===== config.mk =====
export PLATFORM = asap7
export DESIGN_NAME = mul_div_unit
export DESIGN_NICKNAME = d
export VERILOG_FILES = /design/src/rtl/mul_div_unit.sv
export SDC_FILE = /design/constraint.sdc
export NUM_CORES = 1
export LEC_CHECK = 0
export BUFFER_PORTS_ARGS = -buffer_cell BUFx2_ASAP7_75t_R
export CAP_MARGIN = 20
export CORE_MARGIN = 0.5
export CORE_UTILIZATION = 65
export CORNER = TC
export CTS_CLUSTER_DIAMETER = 15
export CTS_CLUSTER_SIZE = 40
export DETAILED_ROUTE_END_ITERATION = 10
export GPL_ROUTABILITY_DRIVEN = 0
export PLACE_DENSITY = 0.95
export RECOVER_POWER = 100
export SLEW_MARGIN = 20
export SYNTH_ARGS = -nofsm -noshare
export SYNTH_HDL_FRONTEND = slang
export SYNTH_SLANG_ARGS = --single-unit

===== constraint.sdc =====
# times in ps, capacitances in fF
create_clock -name clk -period 810 [get_ports clk]
set_input_delay 202.5 -clock clk [delete_from_list [all_inputs] [get_ports clk]]
set_output_delay 202.5 -clock clk [all_outputs]
set_load 2 [all_outputs]

===== src/rtl/mul_div_unit.sv =====
// mul_div_unit: multi-cycle signed/unsigned MULT/DIV into HI/LO over a start/busy/done handshake.
// Define MULDIV_DIV_EN to build the divider; without it DIV/DIVU finish at once with illegal_op.
module mul_div_unit #(
    parameter int WIDTH = 32
) (
    input  logic             clk,
    input  logic             rst,
    input  logic             start,
    input  logic [1:0]       op,
    input  logic [WIDTH-1:0] a,
    input  logic [WIDTH-1:0] b,
    output logic             busy,
    output logic             done,
    output logic [WIDTH-1:0] hi,
    output logic [WIDTH-1:0] lo,
    output logic             div_by_zero,
    output logic             illegal_op
);
    typedef enum logic [1:0] {IDLE, RUN, FIN} state_t;
    localparam int CW = $clog2(WIDTH);

    state_t             state_q, state_d;
    logic [2*WIDTH-1:0] acc_q, acc_d, mul_next, prod_fix;
    logic [WIDTH-1:0]   m_q, m_d, hi_q, hi_d, lo_q, lo_d;
    logic [WIDTH-1:0]   abs_a, abs_b, q_fix, r_fix;
    logic [CW-1:0]      cnt_q, cnt_d;
    logic               div_q, div_d, neg_res_q, neg_res_d, neg_rem_q, neg_rem_d;
    logic               dbz_q, dbz_d, ill_q, ill_d, done_q, done_d;
    logic               dbz_flag_q, dbz_flag_d, ill_flag_q, ill_flag_d;
    logic               sgn, neg_a, neg_b, dbz, ill;
    logic [WIDTH:0]     mul_sum;

    assign sgn   = ~op[0];
    assign neg_a = sgn & a[WIDTH-1];
    assign neg_b = sgn & b[WIDTH-1];
    assign abs_a = neg_a ? -a : a;
    assign abs_b = neg_b ? -b : b;

    // acc holds {partial product, remaining multiplier bits}; carry re-enters on the shift
    assign mul_sum  = {1'b0, acc_q[2*WIDTH-1:WIDTH]} + {1'b0, acc_q[0] ? m_q : {WIDTH{1'b0}}};
    assign mul_next = {mul_sum, acc_q[WIDTH-1:1]};
    assign prod_fix = neg_res_q ? -acc_q : acc_q;
    assign q_fix    = neg_res_q ? -acc_q[WIDTH-1:0] : acc_q[WIDTH-1:0];
    assign r_fix    = neg_rem_q ? -acc_q[2*WIDTH-1:WIDTH] : acc_q[2*WIDTH-1:WIDTH];

`ifdef MULDIV_DIV_EN
    logic [2*WIDTH-1:0] div_next;
    logic [WIDTH:0]     rem, diff;
    assign dbz  = op[1] && b == '0;
    assign ill  = 1'b0;
    // acc holds {remainder, dividend shifting out / quotient shifting in}
    assign rem      = acc_q[2*WIDTH-1:WIDTH-1];
    assign diff     = rem - {1'b0, m_q};
    assign div_next = diff[WIDTH] ? {rem[WIDTH-1:0], acc_q[WIDTH-2:0], 1'b0}
                                  : {diff[WIDTH-1:0], acc_q[WIDTH-2:0], 1'b1};
`else
    assign dbz  = 1'b0;
    assign ill  = op[1];
`endif

    always_comb begin
        state_d    = state_q;
        acc_d      = acc_q;
        m_d        = m_q;
        cnt_d      = cnt_q;
        div_d      = div_q;
        neg_res_d  = neg_res_q;
        neg_rem_d  = neg_rem_q;
        dbz_d      = dbz_q;
        ill_d      = ill_q;
        hi_d       = hi_q;
        lo_d       = lo_q;
        done_d     = 1'b0;
        dbz_flag_d = dbz_flag_q;
        ill_flag_d = ill_flag_q;
        case (state_q)
            IDLE: if (start) begin
                state_d    = (dbz || ill) ? FIN : RUN;
                acc_d      = dbz ? {a, {WIDTH{1'b1}}} : {{WIDTH{1'b0}}, abs_a};
                m_d        = abs_b;
                cnt_d      = '0;
                div_d      = op[1];
                neg_res_d  = neg_a ^ neg_b;
                neg_rem_d  = neg_a;
                dbz_d      = dbz;
                ill_d      = ill;
                dbz_flag_d = 1'b0;
                ill_flag_d = 1'b0;
            end
            RUN: begin
`ifdef MULDIV_DIV_EN
                acc_d = div_q ? div_next : mul_next;
`else
                acc_d = mul_next;
`endif
                cnt_d = cnt_q + CW'(1);
                if (cnt_q == CW'(WIDTH - 1)) state_d = FIN;
            end
            FIN: begin
                state_d    = IDLE;
                done_d     = 1'b1;
                dbz_flag_d = dbz_q;
                ill_flag_d = ill_q;
                if (!ill_q) begin
                    hi_d = dbz_q ? acc_q[2*WIDTH-1:WIDTH] : div_q ? r_fix : prod_fix[2*WIDTH-1:WIDTH];
                    lo_d = dbz_q ? acc_q[WIDTH-1:0] : div_q ? q_fix : prod_fix[WIDTH-1:0];
                end
            end
            default: state_d = IDLE;
        endcase
    end

    always_ff @(posedge clk or negedge rst) begin
        if (!rst) begin
            state_q    <= IDLE;
            acc_q      <= '0;
            m_q        <= '0;
            cnt_q      <= '0;
            div_q      <= 1'b0;
            neg_res_q  <= 1'b0;
            neg_rem_q  <= 1'b0;
            dbz_q      <= 1'b0;
            ill_q      <= 1'b0;
            hi_q       <= '0;
            lo_q       <= '0;
            done_q     <= 1'b0;
            dbz_flag_q <= 1'b0;
            ill_flag_q <= 1'b0;
        end else begin
            state_q    <= state_d;
            acc_q      <= acc_d;
            m_q        <= m_d;
            cnt_q      <= cnt_d;
            div_q      <= div_d;
            neg_res_q  <= neg_res_d;
            neg_rem_q  <= neg_rem_d;
            dbz_q      <= dbz_d;
            ill_q      <= ill_d;
            hi_q       <= hi_d;
            lo_q       <= lo_d;
            done_q     <= done_d;
            dbz_flag_q <= dbz_flag_d;
            ill_flag_q <= ill_flag_d;
        end
    end

    assign busy        = state_q != IDLE;
    assign done        = done_q;
    assign hi          = hi_q;
    assign lo          = lo_q;
    assign div_by_zero = dbz_flag_q;
    assign illegal_op  = ill_flag_q;
endmodule


== Word-level counts from Yosys, hierarchy flattened ==
Index checks and enable logic that the tools add are counted.
Word-level totals
  flip-flop bits (word level): 173
  logic and storage cells: 58
  output and inout bits: 68
Cells by class
  reductions and logical operators: 9
  muxes and demuxes: 20
  equal/unequal tests: 5
  $add $sub $neg: 7
  bitwise gates (word level): 5
Operators by type and width (count)
  two-way mux 32 bit: 7
  two-way mux 64 bit: 2
  negation 32 bit: 4
  case mux 64 bit (2 select lines): 1
  negation 64 bit: 1
  adder 32 x 32 -> 33 bit: 1
  case mux 5 bit (2 select lines): 1
  AND reduction 2 bit: 5
  two-way mux 2 bit: 3
  nonzero test 2 bit: 3
  adder 5 x 1 -> 5 bit (second input constant): 1
  == test 5 bit (second input constant): 1
  two-way mux 5 bit: 1
  inequality test 2 bit (second input constant): 2
  case mux 1 bit (2 select lines): 2
  case mux 2 bit (2 select lines): 1
  AND 1 bit: 2
  == test 2 x 1 -> 1 bit (second input constant): 1
  == test 2 bit (second input constant): 1
  zero test 2 bit: 1
  two-way mux 1 bit: 2
  NOT 1 bit: 2
  XOR 1 bit: 1

== Depth between registers and ports, before layout ==
Gate-level depths: netlist of run 1.
  word-level depth: 5
  depth in mapped cells: 16
  mapped depth without buffers: 11

== Worst setup path after synthesis of run 1 ==
OpenSTA, ideal clock, no wires.
  kind: reg2reg
  from: register acc_q[0]
  to: register acc_q[49]
  buffers on the path: 6
  clock period less this slack: 569.1 ps
  stages on the path, launching flop included: 17
  arrival time: 547.3 ps
  setup time: 21.8 ps
  slack: 240.9 ps
  path through: DFFASRHQNx1 > BUFx6f > BUFx3 > BUFx3 > BUFx2 > BUFx2 > BUFx2 > NOR2x1 > FAx1 > AOI21x1 > OA211x2 > OAI21x1 > AND2x2 > AOI211x1 > AO21x1 > XOR2x2 > AO32x1
On the way
  cells in the longest elaborated chain, start to end: 3
Ends and longest elaborated chain
  start: declaration: line 23  | logic [2*WIDTH-1:0] acc_q, acc_d, mul_next, prod_fix;
  start signal: assignment: line 116  | acc_q <= '0;
  start signal: assignment: line 131  | acc_q <= acc_d;
  two-way mux 32 bit: line 40  | assign mul_sum = {1'b0, acc_q[2*WIDTH-1:WIDTH]} + {1'b0, acc_q[0] ? m_q : {WIDTH{1'b0}}};
  adder 32 x 32 -> 33 bit: line 40
  case mux 64 bit (2 select lines): line 76  | case (state_q)
No other way between the ends.
A chain may end at the register's enable or synchronous reset.

== Worst setup path in the final report of run 1 ==
  from: register acc_q[0]
  to: register acc_q[59]
The elaborated chain is that of the path after synthesis.

==> impl_metrics.ini, run 1 <==
[sta]
max_slew_margin_pct = -27.1
tightestPinTransition_ps = 407
setup_ws_ps = 225
post-route-period-util_pct = 72.2
setup_viol = 0
fmax_mhz = 1710
slew_violations = 94
rsz0062_at_grt = no
clock_skew_ps = 8.03
setup_tns_ps = 0
final_hold_viol_count = 0
fin_crit_ps = 585

[power]
total_power_w = 0.00217
p_per_area_mw_per_mm2 = 9660
p_sw_share_pct = 44.1
p_comb_share_pct = 61.9
power_frac_seq_pct = 27.8
leakage_nw = 156
ir_drop_uv = 3170
pwr-share-clk_pct = 10.3
switchingPower_w = 0.000958
intPower_w = 0.00121

[cts]
numCtsBuffers = 17
clkTransAtPathRegs_ps = 21
cts_hold_buffers = 0
htree_levels = 4
clock-sinks = 172
clockBufferDepth = 2
worstSkewPairLatency_ps = 91
postCtsSetupBuffers = 0
cts-root-buf = BUFx4
cts_resized = 0
tritoncts = done

[detailed_routing]
dr_wl_m3_um = 2230
drtIter0Drc = 750
drc = 0
wl_um = 4490
wl_m2_um = 1460
first_pass_iters = 4
wl_m4_um = 711
ant_nets = 0
wl_per_cell_um = 2.33
viasPerCell = 8.42
num_vias = 16239
top_layer = M6

[grt]
grt_max_degree = 94
grt_pass1_vias = 14051
overflow = 0
grtUsageTotal_pct = 15.4
grt_pass1_wl_um = 6930

[layout]
stdcell_area_um2 = 225
syn_to_final_growth_pct = 9.65
diodes = 0
n_fill_cell = 1405
fin_nets = 1855
post-route-util_pct = 72.3
final_layout_size_suffix_gt1_share_pct = 36.4

[yosys]
syn_area_um2 = 205
yosysUniqueCellTypes = 46
synth_seq_cells = 172
synth_cells = 1564
async_flop_share_pct = 100
yosysWarnings = 1
ys_seq_area_share_pct = 31.8
synthFlopType = DFFASRHQNx1
syn-mean-instance-area_um2 = 0.131

[placement]
placed_cell_area_um2 = 218
preCtsSetupSlack_ps = 232
hpwl_um = 3320
portBuffers = 135

[critical_path]
required_ps = 883
r2r_end = acc_q[59]
ff2ff_setup_slack_ps = 225
r2r_start = acc_q[0]
r2r_cells = 9
crit_path_start_kind = register
endpoint = acc_q[59]
cp_data_arrival_time_ps = 657
crit_path_end_kind = register
crit_start = acc_q[0]
crit_type = reg2reg
cp_max_fo = 52

[floorplanning]
die_w_um = 18.8
placementRows = 65
placeableCoreArea_um2 = 311
start_util_pct = 65.9
die_h_um = 18.8
pin_count = 137
die_area_um2 = 352

[outcome]
status = complete, but fails checks
violations = slew limit

[run]
cap_violations = 0

[worst_hold_path]
holdCritPathClass = reg2reg
worst max-delay path, stage by stage (launching register included):
cell	delay [ps]
DFFASRHQNx1	125
BUFx2	123
NOR2x1	34
XNOR2x2	40
AO32x1	43
OA211x2	43
AO21x1	37
NAND3x1	31
AND5x1	43
AO221x1	22
per-layer routing:
layer / vias up / GRT usage (%)
M4: 134 / 3.76
M3: 1598 / 31.2
M5: 7 / 2.06
M7: - / 0
M2: 8730 / 38.3
M6: 0 / 0
M1: 5770 / -
sequential cells by signal, indices dropped and copies added (netlist names), 2 cells and up:
signal   cells
m_q         32
cnt_q        5
acc_q       64
state_q      2
lo          32
hi          32
cell usage after synthesis, types with 2 or more instances:
library cell,n,area (um^2)
OA211x2,14,1.63
OR5x1,8,0.933
AO221x1,6,0.875
OR3x1,71,6.21
MAJx2,9,1.18
BUFx3,5,0.437
AND3x1,65,5.69
XOR2x2,59,9.46
OR4x1,21,2.14
AO32x1,23,2.68
OA33x2,2,0.292
OA21x2,133,13.6
OAI21x1,65,7.58
AO21x1,154,13.5
NOR2x1,50,4.37
AOI21x1,20,2.33
OAI22x1,19,2.77
OR2x2,43,3.76
BUFx6f,2,0.292
AND4x1,64,6.53
AO31x2,3,0.700
XNOR2x2,87,14.0
OA31x2,3,0.656
AO222x2,2,0.350
AO22x1,2,0.262
NAND3x1,3,0.481
AND5x1,16,1.87
AOI211x1,17,2.97
BUFx2,108,7.87
AO211x2,3,0.700
OA22x2,4,0.583
OR4x2,2,0.233
DFFASRHQNx1,172,65.2
NAND2x1,59,5.16
AND2x2,100,8.75
OA222x2,11,1.92
INVx1,130,5.69
placed cells by master (no fill, tap or decap), types with 4 or more instances in the layout:
cell / instances
DFFASRHQNx1: 172
TIEHIx1: 172
AO21x1: 154
BUFx2: 145
OA21x2: 133
INVx1: 130
AND2x2: 100
XNOR2x2: 87
OR3x1: 72
AND3x1: 65
OAI21x1: 65
AND4x1: 64
NAND2x1: 59
XOR2x2: 59
NOR2x1: 50
OR2x2: 43
AO32x1: 23
OR4x1: 21
AOI21x1: 20
OAI22x1: 19
AND5x1: 17
AOI211x1: 17
BUFx10: 16
OA211x2: 14
OA222x2: 11
MAJx2: 9
OR5x1: 8
AO221x1: 6
OA22x2: 4
power groups by stage:
stage | Sequential, W | Clock (W) | Combinational, W
6_report | 0.000604 | 0.000223 | 0.00134
5_1_grt | 0.000610 | 0.000231 | 0.00139
4_1_cts | 0.000598 | 0.000223 | 0.00133
3_5_place_dp | 0.000603 | 0 | 0.00132
3_3_place_gp | 0.000598 | 0 | 0.00130
2_1_floorplan | 0.000497 | 0 | 0.00127
cell type report:
cell class	count	area, um^2	share of cell area [%]
clock inverters	15	3.30	1.47
clock buffers	17	3.37	1.50
repair buffers	147	10.7	4.78
inverters	130	5.69	2.53
tie cells	173	7.57	3.37
flip-flops and latches	172	65.2	29.0
well taps	130	3.79	1.69
multi-input cells	1144	125	55.6
per-stage QoR:
stage | cells | hold WS, ps
2_1_floorplan | 1735 | 56.0
3_3_place_gp | 1895 | 59.4
3_5_place_dp | 1895 | 59.9
4_1_cts | 1927 | 59.3
5_1_grt | 1928 | 61.3
6_report | 1928 | 59.9
kinds of logic after synthesis:
| group | Yosys count | share of synthesized area (%) |
|---|---|---|
| simple gates | 505 | 22.8 |
| flops | 172 | 31.8 |
| fa+ha+maj | 10 | 0.676 |
| buf+inv | 246 | 7.03 |
| compound gates | 482 | 26.1 |
| other cells | 2 | 0.0427 |
| xor+xnor | 147 | 11.5 |
worst min-delay path by stage:
stage                     start     to  cells past startpoint
after floorplan           hi[1]  hi[1]                      1
after global placement    hi[1]  hi[1]                      1
after detailed placement  hi[1]  hi[1]                      1
after CTS                 hi[1]  hi[1]                      1
after global routing      hi[1]  hi[1]                      1
final                     hi[1]  hi[1]                      1
Note: power is estimated with default switching activity, not from simulation.
==> inputs of run 2 (changes only) <==
Settings changed: ABC_AREA set to 1, CORE_UTILIZATION 65 to 56, PLACE_DENSITY 0.95 to 0.9.
Clock period 810 ps to 500 ps, I/O delays scaled along.
==> run 2 against run 1 <==
Effect of this change:
- the flow still finishes with violations (slew limit)
- cell count rose by 15%
- sequential power rose by 42%
- clock power rose by 60%
- hold slack got worse by 15 ps
- sequential share of layout area fell by 2.2 points
- design area rose by 8.0%
- largest cell class unchanged
- area after synthesis rose by 7.3%
- routed wire length rose by 3.6%
- die area rose by 23%
==> impl_metrics.ini, run 2 <==
[detailed_routing]
viasPerCell = 7.43
num_vias = 16468
drtIter0Drc = 451
first_pass_iters = 4
wl_um = 4650
ant_nets = 0
drc = 0
wl_per_cell_um = 2.10

[layout]
final_cell_mix = 259 x INVx1, 192 x NOR2x1, 191 x AO21x1
final_layout_size_suffix_gt1_share_pct = 22.9
syn_to_final_growth_pct = 10.4
layout_commonest_cell = INVx1
fin_nets = 2126
stdcell_area_um2 = 243
diodes = 0
largest_reg_flops = 64
regMostFlops = acc_q
n_fill_cell = 1925
post-route-util_pct = 62.3

[sta]
fin_crit_ps = 453
post-route-period-util_pct = 90.6
setup_tns_ps = 0
tightestPinTransition_ps = 371
setup_viol = 0
final_hold_viol_count = 0
slew_violations = 83
fmax_mhz = 2210
rsz0062_at_grt = no
max_slew_margin_pct = -16.0
clock_skew_ps = 7.54

[cts]
clkTransAtPathRegs_ps = 22
numCtsBuffers = 17
clockBufferDepth = 2
cts_hold_buffers = 0
postCtsSetupBuffers = 0
cts_resized = 0
htree_levels = 4
clock-sinks = 172
worstSkewPairLatency_ps = 91
tritoncts = done
cts-root-buf = BUFx4

[placement]
placed_cell_area_um2 = 237
portBuffers = 135
hpwl_um = 3660

[yosys]
yosysWarnings = 1
synth.largest_area_cell = DFFASRHQNx1
synth_comb_area_leader = compound AO/OA/AOI/OAI gates
ys_seq_area_share_pct = 29.7
syn-mean-instance-area_um2 = 0.123
synthSimpleGateAreaFrac_pct = 26.3
synth_most_common_cell = INVx1
yosysUniqueCellTypes = 37
synth_cells = 1793
synth-compound-area-share_pct = 27.1
synth_top_area_share_pct = 29.7
synth-xor-area-share_pct = 8.47
synthAdderAreaFrac_pct = 0.0929
syn_area_um2 = 220
synthFlopType = DFFASRHQNx1
netlist_top_cells_count = 259 x INVx1, 191 x AO21x1, 191 x NOR2x1
synth.area.top_cells = DFFASRHQNx1 30%, OAI21x1 9.9%, AO21x1 7.6%
async_flop_share_pct = 100
synth_seq_cells = 172

[grt]
grt_max_degree = 86
grt_pass1_vias = 14731
overflow = 0
grt_pass1_wl_um = 7370
grtUsageTotal_pct = 13.0

[power]
pwr-share-clk_pct = 10.5
leakage_nw = 165
ir_drop_uv = 5020
power_frac_seq_pct = 25.4
intPower_w = 0.00177
p_sw_share_pct = 47.6
switchingPower_w = 0.00161
p_per_area_mw_per_mm2 = 13900
p_comb_share_pct = 64.1

[floorplanning]
start_util_pct = 56.4
placeableCoreArea_um2 = 390
pin_count = 137
placementRows = 73
die_area_um2 = 433
die_h_um = 20.8
die_w_um = 20.8

[worst_hold_path]
holdCritPathClass = in2reg

[critical_path]
cp_data_arrival_time_ps = 519
crit_path_end_kind = register
crit_type = reg2reg
crit_path_start_kind = register
cp_max_fo = 19
required_ps = 566

[run]
cap_violations = 0

[outcome]
status = complete, but fails checks
violations = slew limit
==> run 2: cell count changes after synthesis, sizes merged, moves of 23 or more <==
cell	delta
AND2	-23
AND4	-42
AO21	+37
AOI21	+72
BUF	-32
INV	+130
NAND2	+121
NOR2	+152
OA21	-92
OAI21	+121
OR2	-35
OR3	-33
XNOR2	-72
XOR2	+41
==> run 2: final timing paths <==
kind / cells past startpoint / to / slack (ps) / startpoint
setup reg to reg: 12 / acc_q[52] / 47 / acc_q[0]
max in group asynchronous: 2 / lo[23] / 193 / rst
hold / removal: 2 / state_q[0] / 45 / op[1]
setup / recovery: 12 / acc_q[52] / 47 / acc_q[0]
hold reg to reg: 1 / cnt_q[4] / 59 / cnt_q[4]
min in group asynchronous: 1 / m_q[30] / 88 / rst
==> run 2: area by class of cell <==
type                    count  area [um^2]  share of cell area [%]
tie cells                 173         7.57                    3.12
repair buffers            157         12.0                    4.93
well taps                 146         4.26                    1.75
clock inverters            14         3.09                    1.27
clock buffers              18         3.57                    1.47
flip-flops and latches    172         65.2                    26.9
inverters                 260         11.4                    4.69
multi-input cells        1275          136                    55.9
==> run 2: kinds of logic (layout without fill, tap and decap cells) <==
family	count (synthesis)	in the layout
compound gates	556	556
xor+xnor	116	116
fa+ha+maj	1	1
buf+inv	344	449
flops	172	172
other cells	2	173
simple gates	602	602
==> run 2: per-layer routing <==
metal	wire length, um	global-route usage, %	vias up
M1	-	-	6164
M6	0	0	0
M2	1720	33.8	8848
M3	2250	25.5	1342
M4	583	2.53	112
M5	88	1.92	2
M7	0	0	-
==> run 2: power by group through the flow <==
| stage | Sequential, W | Clock [W] | Combinational [W] |
|---|---|---|---|
| floorplan | 0.000792 | 0 | 0.00193 |
| CTS | 0.000856 | 0.000357 | 0.00215 |
| finish | 0.000859 | 0.000356 | 0.00217 |
| global route | 0.000871 | 0.000371 | 0.00225 |
| global placement | 0.000861 | 0 | 0.00211 |
| detailed placement | 0.000866 | 0 | 0.00214 |
==> run 2: critical path: stages, from the launching register on <==
cell and delay, ps:
DFFASRHQNx1 92, BUFx2 63, OR3x2 53, NAND2x1 34, NOR2x1 32, AND2x2 34
NAND2x1 16, NOR2x1 17, NOR2x2 19, INVx1 12, AOI21x1 17, OAI21x1 13
OAI21x1 21
==> run 2: metrics by stage <==
stage          hold WS [ps]  total power (W)  setup slack (ps)  std cells
6_report               44.9          0.00338              47.0       2215
5_1_grt                42.9          0.00350              40.9       2215
4_1_cts                46.9          0.00336              83.3       2215
3_5_place_dp           60.4          0.00301              59.1       2183
3_3_place_gp           58.5          0.00297              61.4       2181
2_1_floorplan          57.2          0.00273               107       1964
